===== src/rtl/fifo_pkg.sv =====
// -----------------------------------------------------------------------------
// fifo_pkg
// Shared definitions for the flexible synchronous FIFO family.
//   FIFO_MODE_REG  : read data registered, valid the cycle after an accepted read
//   FIFO_MODE_FWFT : first-word-fall-through, head word always presented
//   fifo_cnt_w()   : width of pointers/count; one extra bit above the address
//                    width so that "full" (count == DEPTH) is representable
// -----------------------------------------------------------------------------
package fifo_pkg;

    localparam int FIFO_MODE_REG  = 0;
    localparam int FIFO_MODE_FWFT = 1;

    function automatic int fifo_cnt_w(input int addr_width);
        return addr_width + 1;
    endfunction

endpackage


===== src/rtl/fifo_dpram.sv =====
// -----------------------------------------------------------------------------
// fifo_dpram
// Storage array for syn_fifo_flex: 2**ADDR_WIDTH words of DATA_WIDTH bits.
// Contents are not reset.
// Ports:
//   clk    in  clock for the write port
//   we     in  write enable
//   waddr  in  write address
//   wdata  in  write word
//   raddr  in  read address (asynchronous read)
//   rdata  out word at raddr
// -----------------------------------------------------------------------------
module fifo_dpram
    import fifo_pkg::*;
#(
    parameter int DATA_WIDTH = 8,
    parameter int ADDR_WIDTH = 4
) (
    input  logic                  clk,
    input  logic                  we,
    input  logic [ADDR_WIDTH-1:0] waddr,
    input  logic [DATA_WIDTH-1:0] wdata,
    input  logic [ADDR_WIDTH-1:0] raddr,
    output logic [DATA_WIDTH-1:0] rdata
);

    logic [DATA_WIDTH-1:0] mem_q [0:(2**ADDR_WIDTH)-1];

    // Synchronous write port.
    always_ff @(posedge clk) begin
        if (we) begin
            mem_q[waddr] <= wdata;
        end
    end

    assign rdata = mem_q[raddr];

endmodule


===== src/rtl/syn_fifo_flex.sv =====
// -----------------------------------------------------------------------------
// syn_fifo_flex
// Single-clock FIFO with selectable read mode (registered / FWFT), programmable
// almost-full / almost-empty thresholds, synchronous flush and sticky
// overflow / underflow flags.
// Ports:
//   clk, rst         clock; asynchronous active-high reset
//   flush            synchronous clear of pointers, count and error flags
//   w_en, w_data     write request and word
//   r_en             read request (FWFT: pop the presented head)
//   r_data           read word
//   is_empty/is_full count == 0 / count == DEPTH
//   almost_empty     count <= AE_LEVEL
//   almost_full      count >= AF_LEVEL
//   data_avail       words stored
//   room_avail       free slots
//   overflow         sticky: write attempted while full
//   underflow        sticky: read attempted while empty
// -----------------------------------------------------------------------------
module syn_fifo_flex
    import fifo_pkg::*;
#(
    parameter int DATA_WIDTH = 8,
    parameter int ADDR_WIDTH = 4,
    parameter int FWFT       = FIFO_MODE_REG,
    parameter int AF_LEVEL   = 12,
    parameter int AE_LEVEL   = 2
) (
    input  logic                  clk,
    input  logic                  rst,
    input  logic                  flush,
    input  logic                  w_en,
    input  logic [DATA_WIDTH-1:0] w_data,
    input  logic                  r_en,
    output logic [DATA_WIDTH-1:0] r_data,
    output logic                  is_empty,
    output logic                  is_full,
    output logic                  almost_empty,
    output logic                  almost_full,
    output logic [ADDR_WIDTH:0]   data_avail,
    output logic [ADDR_WIDTH:0]   room_avail,
    output logic                  overflow,
    output logic                  underflow
);

    localparam int CNT_W = fifo_cnt_w(ADDR_WIDTH);
    localparam int DEPTH = 2 ** ADDR_WIDTH;
    localparam logic [CNT_W-1:0] DEPTH_C = CNT_W'(DEPTH);
    localparam logic [CNT_W-1:0] AF_C    = CNT_W'(AF_LEVEL);
    localparam logic [CNT_W-1:0] AE_C    = CNT_W'(AE_LEVEL);
    localparam logic [CNT_W-1:0] ONE_C   = CNT_W'(1);

    if (AF_LEVEL < 1 || AF_LEVEL > DEPTH) begin : g_bad_af
        $error("syn_fifo_flex: AF_LEVEL out of range 1..DEPTH");
    end
    if (AE_LEVEL < 0 || AE_LEVEL > DEPTH - 1) begin : g_bad_ae
        $error("syn_fifo_flex: AE_LEVEL out of range 0..DEPTH-1");
    end
    if (FWFT != FIFO_MODE_REG && FWFT != FIFO_MODE_FWFT) begin : g_bad_mode
        $error("syn_fifo_flex: FWFT must be 0 or 1");
    end

    logic [CNT_W-1:0]      wr_ptr_q, wr_ptr_d;
    logic [CNT_W-1:0]      rd_ptr_q, rd_ptr_d;
    logic [CNT_W-1:0]      count_q, count_d;
    logic                  ovf_q, ovf_d;
    logic                  unf_q, unf_d;
    logic [DATA_WIDTH-1:0] rdata_q, rdata_d;
    logic [DATA_WIDTH-1:0] mem_rdata;
    logic                  wr_acc, rd_acc, mem_we;

    assign is_empty     = (count_q == {CNT_W{1'b0}});
    assign is_full      = (count_q == DEPTH_C);
    assign almost_empty = (count_q <= AE_C);
    assign almost_full  = (count_q >= AF_C);
    assign data_avail   = count_q;
    assign room_avail   = DEPTH_C - count_q;
    assign overflow     = ovf_q;
    assign underflow    = unf_q;

    // Acceptance is judged on the current count, so a full FIFO still takes a
    // read while rejecting the simultaneous write (and vice versa when empty).
    assign wr_acc = w_en & ~is_full;
    assign rd_acc = r_en & ~is_empty;
    assign mem_we = wr_acc & ~flush;

    fifo_dpram #(
        .DATA_WIDTH (DATA_WIDTH),
        .ADDR_WIDTH (ADDR_WIDTH)
    ) u_mem (
        .clk   (clk),
        .we    (mem_we),
        .waddr (wr_ptr_q[ADDR_WIDTH-1:0]),
        .wdata (w_data),
        .raddr (rd_ptr_q[ADDR_WIDTH-1:0]),
        .rdata (mem_rdata)
    );

    // Next-state for pointers, count, sticky flags and output register.
    always_comb begin
        wr_ptr_d = wr_ptr_q;
        rd_ptr_d = rd_ptr_q;
        count_d  = count_q;
        ovf_d    = ovf_q;
        unf_d    = unf_q;
        rdata_d  = rdata_q;
        if (flush) begin
            // Flush wins over any request on the same edge; r_data is kept.
            wr_ptr_d = {CNT_W{1'b0}};
            rd_ptr_d = {CNT_W{1'b0}};
            count_d  = {CNT_W{1'b0}};
            ovf_d    = 1'b0;
            unf_d    = 1'b0;
        end else begin
            if (wr_acc) begin
                wr_ptr_d = wr_ptr_q + ONE_C;
            end else if (w_en) begin
                ovf_d = 1'b1;
            end else begin
                wr_ptr_d = wr_ptr_q;
            end
            if (rd_acc) begin
                rd_ptr_d = rd_ptr_q + ONE_C;
                if (FWFT == FIFO_MODE_REG) begin
                    rdata_d = mem_rdata;
                end else begin
                    rdata_d = rdata_q;
                end
            end else if (r_en) begin
                unf_d = 1'b1;
            end else begin
                rd_ptr_d = rd_ptr_q;
            end
            case ({wr_acc, rd_acc})
                2'b10:   count_d = count_q + ONE_C;
                2'b01:   count_d = count_q - ONE_C;
                default: count_d = count_q;
            endcase
        end
    end

    // State registers.
    always_ff @(posedge clk or posedge rst) begin
        if (rst) begin
            wr_ptr_q <= {CNT_W{1'b0}};
            rd_ptr_q <= {CNT_W{1'b0}};
            count_q  <= {CNT_W{1'b0}};
            ovf_q    <= 1'b0;
            unf_q    <= 1'b0;
            rdata_q  <= {DATA_WIDTH{1'b0}};
        end else begin
            wr_ptr_q <= wr_ptr_d;
            rd_ptr_q <= rd_ptr_d;
            count_q  <= count_d;
            ovf_q    <= ovf_d;
            unf_q    <= unf_d;
            rdata_q  <= rdata_d;
        end
    end

    // FWFT presents the head word straight from the array.
    assign r_data = (FWFT == FIFO_MODE_FWFT) ? mem_rdata : rdata_q;

endmodule


===== config.mk =====
export PLATFORM = asap7
export DESIGN_NAME = syn_fifo_flex
export DESIGN_NICKNAME = d
export VERILOG_FILES = /design/src/rtl/fifo_pkg.sv /design/src/rtl/fifo_dpram.sv /design/src/rtl/syn_fifo_flex.sv
export SDC_FILE = /design/constraint.sdc
export NUM_CORES = 1
export LEC_CHECK = 0
export BUFFER_PORTS_ARGS = -buffer_cell BUFx2_ASAP7_75t_R
export CAP_MARGIN = 20
export CORE_MARGIN = 1
export CORE_UTILIZATION = 37
export CORNER = TC
export CTS_CLUSTER_DIAMETER = 30
export CTS_CLUSTER_SIZE = 10
export DETAILED_ROUTE_END_ITERATION = 6
export MAX_ROUTING_LAYER = M5
export PLACE_DENSITY_LB_ADDON = 0.12
export SYNTH_ARGS = -nofsm -noshare
export SYNTH_HDL_FRONTEND = slang
export SYNTH_SLANG_ARGS = --single-unit

===== constraint.sdc =====
# times in ps, capacitances in fF
create_clock -name clk -period 450 [get_ports clk]
set_clock_uncertainty 10 [all_clocks]
set_input_delay 112.5 -clock clk [delete_from_list [all_inputs] [get_ports clk]]
set_output_delay 112.5 -clock clk [all_outputs]
set_load 10 [all_outputs]

==> qor.txt, run 1 <==
Netlist Area Pre-Place = 104 um^2
H-tree levels = 4
Die X = 18.8 um
Fin crit share = 94.7%
Clock Latency Late Sink = 86 ps
Final Slew Violations = 0
Fin nets = 830
CTS tree = done
Crit path max fanout = 8
Static Leak = 0.0993 uW
Maximum vdd drop = 6600 uV
Vias = 6814
Max Clock Freq = 2.35 GHz
Routed wire per std cell = 2.32 um
I/O pin count = 37
CTS clk-pin slew, worst paths = 16 ps
Root Buffer = BUFx4
M4 WL = 112 um
Drt total wl = 2.20 mm
Most common cell after layout, fill and taps aside = AO21x1
Number of setup violations in the final report = 0
Core area = 276 um^2
Die area = 353 um^2
Depth of the worst register-to-register path = 11
Outcome = complete, no violations
Pre-CTS WS = 8.45 ps
YS warnings = 1
Post-synth top area cell = DFFHQNx1
# diodes = 0
Cts hold-fix bufs = 0
Fin area = 112 um^2
Share of layout cells above drive strength 1 = 29.3%
Final worst setup slack = 23.8 ps
Routability Congestion = 0.612
WHS Path Cells = 1
# DRC = 0
Most frequent cells in the layout = AO21x1, DFFHQNx1, NOR2x1
Max cap viols = 0
Overall Global Routing Usage = 10.1%
FF+latch count, synth = 151
Seq/Total Area, Yosys = 44.1%
Hpwl dp = 1.47 mm
Initial DRC count = 171
Fillers = 1366
Vias in the first global route = 6264
Setup TNS = 0 ps
Initial Util = 37.9%
M2 layer wirelength in the final routing = 975 um
Crit start category = flop
Gr ovfl total = 0
TritonCTS Buffers = 17
First-pass GRT wire length = 3.36 mm
Clock Sinks = 151
Area share of the largest cell type after synthesis = 35.7%
Setup CP Type = reg -> reg
Ys flop type = DFFHQNx1
Unique masters post-synth = 37
Period minus WS final = 426 ps
Syn-to-layout area delta = 7.62%
Routed Antenna Nets = 0
Die Ht = 18.8 um
RSZ-0062 raised after global routing = no
PostCTS Resize Cnt = 0
M3 wire length = 1.06 mm
Worst Path Required = 509 ps
Worst Tran Pin Value = 202 ps
PortBufs = 36
Final Util = 40.8%
Critical path capture point type = flop
DP Area = 108 um^2
First-pass detailed-route iteration total = 4
PD cells = 13400 nW/um^2
Asr flop ratio synth = 15.2%
Final hold violation count = 0
Syn_area_per_cell = 0.133 um^2
Min-Delay Path Class = reg -> reg
Post-CTS setup buffers = 0
Worst slew margin = 37.0%
Cell Rows = 61
Ranking of synthesized cells by area = DFFHQNx1, AO21x1, NOR2x1, DFFASRHQNx1, AND2x2
CP arrival = 485 ps
Clock Tree Buf Depth = 2
Largest net degree at the start of global routing = 63
Synth Instances = 786
Via-per-instance ratio = 7.20
==> power by group <==
group / internal, uW / switching [uW]
logic: 251 / 335
registers: 508 / 55.9
clock network: 203 / 152
==> per-stage QoR <==
stage	std cells	total power (uW)	hold slack (ps)
after global routing	947	1550	48.4
after detailed placement	918	1170	47.0
after CTS	947	1520	46.7
final	947	1510	46.3
after floorplan	808	1080	44.7
after global placement	918	1160	46.8
==> synth_stat cells, types with 2 or more instances <==
library cell  instances
AO221x2               4
DFFASRHQNx1          23
BUFx2                45
OR3x1                 8
AND3x1               19
NAND2x1              36
BUFx3                15
OR4x1                 3
INVx1                30
OA211x2               9
AO221x1              12
BUFx6f               10
NOR2x1              102
OA33x2                8
OAI21x1               9
DFFHQNx1            128
OR2x2                 9
XNOR2x2               7
AND4x1                8
AND2x2               75
OA21x2               35
FAx1                  2
AO22x1               10
AO21x1              166
==> flip-flops by register name, summed over array words and instances, names as in the netlist <==
register / count
overflow: 1
wr_ptr_q: 4
data_avail: 5
rd_ptr_q: 4
underflow: 1
r_data: 8
u_mem.mem_q: 128
==> path summary, 6_finish.rpt <==
check	start	end	slack (ps)
worst min-delay path	r_data[6]$_DFFE_PP0P_	r_data[6]$_DFFE_PP0P_	46
worst min register to register	r_data[6]$_DFFE_PP0P_	r_data[6]$_DFFE_PP0P_	46
min in group asynchronous	rst	data_avail[3]$_DFFE_PP0P_	67
max in group asynchronous	rst	wr_ptr_q[1]$_DFFE_PP0P_	322
worst max register to register	data_avail[3]$_DFFE_PP0P_	data_avail[3]$_DFFE_PP0P_	24
worst max-delay path	data_avail[3]$_DFFE_PP0P_	data_avail[3]$_DFFE_PP0P_	24
==> critical path: stages (launching register included) <==
cell	delay [ps]
DFFASRHQNx1	74
AND4x2	58
NAND2x2	21
AND2x2	32
FAx1	27
INVx1	22
FAx1	38
INVx1	21
AND3x1	22
OR3x1	35
NAND3x1	21
AND3x1	26
==> cells by family after synthesis <==
group,after synthesis,share of synthesized area (%)
compound gates,256,24.4
xor+xnor,9,1.40
fa+ha+maj,2,0.391
buf+inv,102,7.19
flops,151,44.1
other cells,1,0.0419
simple gates,265,22.5
==> area by class of cell <==
type | instances | area [um^2] | share of cell area (%)
Clock buffer | 23 | 4.39 | 3.90
Timing Repair Buffer | 58 | 4.61 | 4.10
Sequential cell | 151 | 46.0 | 41.0
Tap cell | 122 | 3.56 | 3.16
Inverter | 32 | 1.47 | 1.31
Tie cell | 23 | 1.01 | 0.895
Clock inverter | 6 | 0.481 | 0.428
Multi-Input combinational cell | 532 | 50.9 | 45.2
==> layer usage <==
metal	GRT usage, %	part of all wire (%)	up-vias
M1	-	-	2682
M6	-	0	0
M5	1.81	2.3	0
M3	15.5	48	260
M2	19.1	44	3818
M7	-	0	-
M4	1.55	5.1	54
No activity file was read; power rests on OpenSTA's default activity.
==> inputs of run 2 (changes only) <==
CORE_ASPECT_RATIO = 2   (was default)
==> run 2 against run 1 <==
Net effect: setup slack worse by 5.7 ps; final cell count up 6.1%; register-to-register slack worse by 6 ps; wire length up 8.9%; utilization up 1.4 points; sequential cell count unchanged; critical path depth unchanged; combinational power up 2%; global-route usage up 0.71 points; largest power group unchanged.
==> qor.txt, run 2 (synthesis gave the netlist of run 1 again) <==
Critical path capture point type = flop (unchanged)
Most frequent cells in the layout = AO21x1, DFFHQNx1, NOR2x1 (unchanged)
Worst slew margin = 34.5% (was 37.0%)
Maximum vdd drop = 3950 uV (was 6600 uV)
Worst Path Required = 503 ps (was 509 ps)
Outcome = complete, no violations (unchanged)
Clock Tree Buf Depth = 2 (unchanged)
Most flops, register = u_mem.mem_q (unchanged)
Share of layout cells above drive strength 1 = 29.8% (was 29.3%)
Die Ht = 25.8 um (was 18.8 um)
Hpwl dp = 1.67 mm (was 1.47 mm)
Setup TNS = 0 ps (unchanged)
Die area = 358 um^2 (was 353 um^2)
TritonCTS Buffers = 17 (unchanged)
Via-per-instance ratio = 6.77 (was 7.20)
Static Leak = 0.105 uW (was 0.0993 uW)
FF/Latch Area = 46.0 um^2 (unchanged)
PortBufs = 36 (unchanged)
Worst Tran Pin Value = 209 ps (was 202 ps)
Reg-to-Reg End = data_avail[3]$_DFFE_PP0P_ (unchanged)
Die X = 13.9 um (was 18.8 um)
Fin nets = 833 (was 830)
Max Clock Freq = 2.32 GHz (was 2.35 GHz)
Fin crit share = 96.0% (was 94.7%)
Pre-CTS WS = 5.82 ps (was 8.45 ps)
RSZ-0062 raised after global routing = no (unchanged)
Cell Rows = 87 (was 61)
Cts hold-fix bufs = 0 (unchanged)
Clock Latency Late Sink = 82 ps (was 86 ps)
Initial Util = 37.6% (was 37.9%)
Multi-input logic area = 50.9 um^2 (unchanged)
Clock Sinks = 151 (unchanged)
Post-route insts no fill = 1005 (was 947)
Syn-to-layout area delta = 12.2% (was 7.62%)
Fillers = 1372 (was 1366)
Worst hold slack = 46.2 ps (was 46.3 ps)
CP startpoint = data_avail[3]$_DFFE_PP0P_ (unchanged)
Reg2reg setup slack = 18 ps (was 24 ps)
Period minus WS final = 432 ps (was 426 ps)
Min-Delay Path Class = reg -> reg (unchanged)
Vias in the first global route = 6491 (was 6264)
# diodes = 0 (unchanged)
Routed Antenna Nets = 0 (unchanged)
Critical R2R Launch = data_avail[3]$_DFFE_PP0P_ (unchanged)
Root Buffer = BUFx8 (was BUFx4)
First-pass GRT wire length = 3.62 mm (was 3.36 mm)
Largest net degree at the start of global routing = 46 (was 63)
Core area = 278 um^2 (was 276 um^2)
Number of setup violations in the final report = 0 (unchanged)
Max cap viols = 0 (unchanged)
Depth of the worst register-to-register path = 11 (unchanged)
H-tree levels = 4 (unchanged)
Routability Congestion = 0.574 (was 0.612)
CTS tree = done (unchanged)
Crit start category = flop (unchanged)
Placed Instances = 973 (was 918)
Initial DRC count = 183 (was 171)
Most common cell after layout, fill and taps aside = AO21x1 (unchanged)
PD cells = 14500 nW/um^2 (was 13400 nW/um^2)
Drt total wl = 2.39 mm (was 2.20 mm)
Vias = 6801 (was 6814)
Final worst setup slack = 18.1 ps (was 23.8 ps)
# DRC = 0 (unchanged)
Final Util = 42.2% (was 40.8%)
PostCTS Resize Cnt = 0 (unchanged)
Setup CP Type = reg -> reg (unchanged)
Post-CTS setup buffers = 0 (unchanged)
Overall Global Routing Usage = 10.9% (was 10.1%)
I/O pin count = 37 (unchanged)
Gr ovfl total = 0 (unchanged)
Worst Setup EP = data_avail[3]$_DFFE_PP0P_ (unchanged)
Largest register FFs = 128 (unchanged)
First-pass detailed-route iteration total = 3 (was 4)
CTS clk-pin slew, worst paths = 13 ps (was 16 ps)
CP arrival = 484 ps (was 485 ps)
Final hold violation count = 0 (unchanged)
Final Slew Violations = 0 (unchanged)
Crit path max fanout = 8 (unchanged)
Routed wire per std cell = 2.38 um (was 2.32 um)
[run 2: changes by cell type in the layout (fill, tap and decap cells not counted), sizes merged]
cell / change
BUF: +10
INV: -4
[run 2: worst max-delay path, cell delays in order, from the launching register on]
cell and delay [ps]:
DFFASRHQNx1 73, AND4x2 60, NAND2x2 21, AND2x2 33, FAx1 29, INVx1 24
FAx1 36, INVx1 21, AND3x1 22, OR3x1 35, NAND3x1 20, AND3x1 26
[run 2: metrics by stage]
stage	instance area [um^2]	power, uW
final	117	1700
after global routing	117	1750
after CTS	117	1710
after detailed placement	109	1180
after global placement	109	1170
after floorplan	105	1080
[run 2: final cells by class]
cell class | count | area share (%)
multi-input cells | 532 | 43.4
tie cells | 23 | 0.858
clock buffers | 30 | 6.63
flip-flops and latches | 151 | 39.3
inverters | 32 | 1.26
well taps | 174 | 4.33
clock inverters | 2 | 0.124
repair buffers | 61 | 4.15
[run 2: per-layer routing]
layer / vias up / wire length, um / global-route usage [%]
M7: - / 0 / -
M6: 0 / 0 / -
M5: 0 / 61 / 2.59
M4: 38 / 114 / 1.75
M3: 276 / 1360 / 19.5
M2: 3795 / 855 / 16.1
M1: 2692 / - / -
[run 2: worst min-delay path by stage]
stage,startpoint,end,slack (ps),depth (start not counted)
3_5_place_dp,r_data[2]$_DFFE_PP0P_,r_data[2]$_DFFE_PP0P_,47,1
2_1_floorplan,r_data[0]$_DFFE_PP0P_,r_data[0]$_DFFE_PP0P_,45,1
5_1_grt,r_data[2]$_DFFE_PP0P_,r_data[2]$_DFFE_PP0P_,48,1
4_1_cts,r_data[2]$_DFFE_PP0P_,r_data[2]$_DFFE_PP0P_,47,1
3_3_place_gp,r_data[3]$_DFFE_PP0P_,r_data[3]$_DFFE_PP0P_,47,1
6_report,r_data[2]$_DFFE_PP0P_,r_data[2]$_DFFE_PP0P_,46,1
[run 2: where the power goes]
part / total [uW] / switching [uW] / leakage (uW) / internal, uW
Clock: 534 / 173 / 0.0122 / 361
Combinational: 598 / 344 / 0.0612 / 254
Sequential: 567 / 57.4 / 0.0315 / 510
==> inputs of run 3 (changes only) <==
clock period = 550 ps   (was 450 ps; I/O delays follow)
==> run 3 against run 2 <==
Net effect: via count unchanged; first-iteration DRC count is 19% lower; power shrank 19%; design area down 1.8%.
==> qor.txt, run 3 (synthesis gave the netlist of run 1 again) <==
Outcome = complete, no violations (unchanged)
Vias in the first global route = 6345 (was 6491)
PortBufs = 36 (unchanged)
Max Clock Freq = 2.21 GHz
Setup CP Type = reg -> out (was reg -> reg)
Switching pwr = 467 uW (was 574 uW)
Switching part of the total = 34.0% (was 33.8%)
Hpwl dp = 1.63 mm (was 1.67 mm)
Depth of the worst register-to-register path = 11 (unchanged)
Largest net degree at the start of global routing = 38 (was 46)
Clock Sinks = 151 (unchanged)
Initial DRC count = 148 (was 183)
First-pass GRT wire length = 3.56 mm (was 3.62 mm)
Routed wire per std cell = 2.40 um (was 2.38 um)
TritonCTS Buffers = 17 (unchanged)
Largest register FFs = 128 (unchanged)
Clock Latency Late Sink = 80 ps (was 82 ps)
Via-per-instance ratio = 6.91 (was 6.77)
Share of layout cells above drive strength 1 = 28.0% (was 29.8%)
Clock Tree Buf Depth = 2 (unchanged)
Overall Global Routing Usage = 10.7% (was 10.9%)
# DRC = 0 (unchanged)
Setup TNS = 0 ps (unchanged)
Cell Rows = 87 (unchanged)
Fin crit share = 82.4%
Die area = 358 um^2 (unchanged)
Vias = 6801 (unchanged)
Min-Delay Path Class = reg -> reg (unchanged)
GR Layer Usage M3 = 18.9% (was 19.5%)
Most frequent cells in the layout = AO21x1, DFFHQNx1, NOR2x1 (unchanged)
Cts hold-fix bufs = 0 (unchanged)
Comb pwr share = 34.8% (was 35.2%)
First-pass detailed-route iteration total = 4 (was 3)
Post-CTS setup buffers = 0 (unchanged)
Crit start category = flop (unchanged)
PostCTS Resize Cnt = 0 (unchanged)
Number of setup violations in the final report = 0 (unchanged)
Die Ht = 25.8 um (unchanged)
Period minus WS final = 453 ps
Final Util = 41.5% (was 42.2%)
Root Buffer = BUFx8 (unchanged)
Critical path capture point type = primary output (was flop)
Maximum vdd drop = 3230 uV (was 3950 uV)
Clock power share = 31.2% (was 31.4%)
Most used routing layer = M3 (unchanged)
Worst Path Required = 403 ps (was 503 ps)
CTS tree = done (unchanged)
Internal cell power = 905 uW (was 1130 uW)
M2 layer wirelength in the final routing = 845 um (was 855 um)
Static Leak = 0.101 uW (was 0.105 uW)
Routed Antenna Nets = 0 (unchanged)
M2 Usage GRT = 16.2% (was 16.1%)
Max cap viols = 0 (unchanged)
Core area = 278 um^2 (unchanged)
Seq pwr share = 34.0% (was 33.4%)
CTS clk-pin slew, worst paths = 13 ps (about the same)
Gr ovfl total = 0 (unchanged)
Worst slew margin = 35.2% (was 34.5%)
H-tree levels = 4 (unchanged)
Final hold violation count = 0 (unchanged)
Syn-to-layout area delta = 10.3% (was 12.2%)
M4 WL = 131 um (was 114 um)
M4 Usage GRT = 2.20% (was 1.75%)
Crit path max fanout = 8 (unchanged)
PD cells = 11900 nW/um^2 (was 14500 nW/um^2)
# diodes = 0 (unchanged)
Die X = 13.9 um (unchanged)
Initial Util = 37.6% (unchanged)
CP arrival = 306 ps (was 484 ps)
Worst Tran Pin Value = 207 ps (was 209 ps)
Most flops, register = u_mem.mem_q (unchanged)
Fin nets = 812 (was 833)
M3 wire length = 1.34 mm (was 1.36 mm)
Most common cell after layout, fill and taps aside = AO21x1 (unchanged)
Drt total wl = 2.37 mm (was 2.39 mm)
Routability Congestion = 0.583 (was 0.574)
Power, Total = 1370 uW (was 1700 uW)
WHS Path Cells = 1 (unchanged)
I/O pin count = 37 (unchanged)
Final Slew Violations = 0 (unchanged)
Reg2reg setup slack = 106 ps (was 18 ps)
RSZ-0062 raised after global routing = no (unchanged)
## run 3: changes by cell type in the layout (fill, tap and decap cells not counted)
| cell | change |
|---|---|
| INVx3 | +1 |
| BUFx2 | -1 |
| BUFx6f | -1 |
| BUFx4f | +2 |
| BUFx10 | -2 |
| BUFx3 | -20 |
## run 3: worst max-delay path, stage by stage (launching register included)
cell	delay [ps]
DFFASRHQNx1	81
AND4x2	65
XNOR2x2	42
BUFx2	36
## run 3: path summary, 6_finish.rpt
path / startpoint / endpoint
worst max-delay path: data_avail[0]$_DFFE_PP0P_ / room_avail[4]
worst max register to register: data_avail[0]$_DFFE_PP0P_ / data_avail[3]$_DFFE_PP0P_
max in group asynchronous: rst / r_data[2]$_DFFE_PP0P_
worst min register to register: r_data[3]$_DFFE_PP0P_ / r_data[3]$_DFFE_PP0P_
min in group asynchronous: rst / underflow$_DFFE_PP0P_
worst min-delay path: r_data[3]$_DFFE_PP0P_ / r_data[3]$_DFFE_PP0P_
## run 3: through the flow
stage               setup slack (ps)  hold WS [ps]  std cells  area [um^2]
global route                    87.7          48.2        984          115
finish                          96.9          45.7        984          115
CTS                             94.9          46.6        984          115
detailed placement              72.8          46.9        952          107
floorplan                        118          44.7        808          105
global placement                85.4          46.6        952          107
## run 3: cell type report
class | instances | area, um^2
Sequential cell | 151 | 46.0
Timing Repair Buffer | 40 | 2.97
Multi-Input combinational cell | 532 | 50.9
Clock inverter | 3 | 0.219
Tie cell | 23 | 1.01
Inverter | 32 | 1.47
Clock buffer | 29 | 7.52
Tap cell | 174 | 5.07
Fill cell | 1346 | 163
## run 3: power by group through the flow
| stage | Clock, uW | Combinational, uW | Sequential (uW) |
|---|---|---|---|
| after detailed placement | 0 | 479 | 475 |
| after floorplan | 0 | 423 | 464 |
| after global routing | 442 | 497 | 471 |
| final | 428 | 478 | 467 |
| after global placement | 0 | 477 | 474 |
| after CTS | 432 | 480 | 467 |
## run 3: routing by layer
layer	up-vias	part of all wire, %
M1	2650	-
M2	3835	36
M3	283	57
M4	33	5.5
M5	0	2.0
M6	0	0
M7	-	0
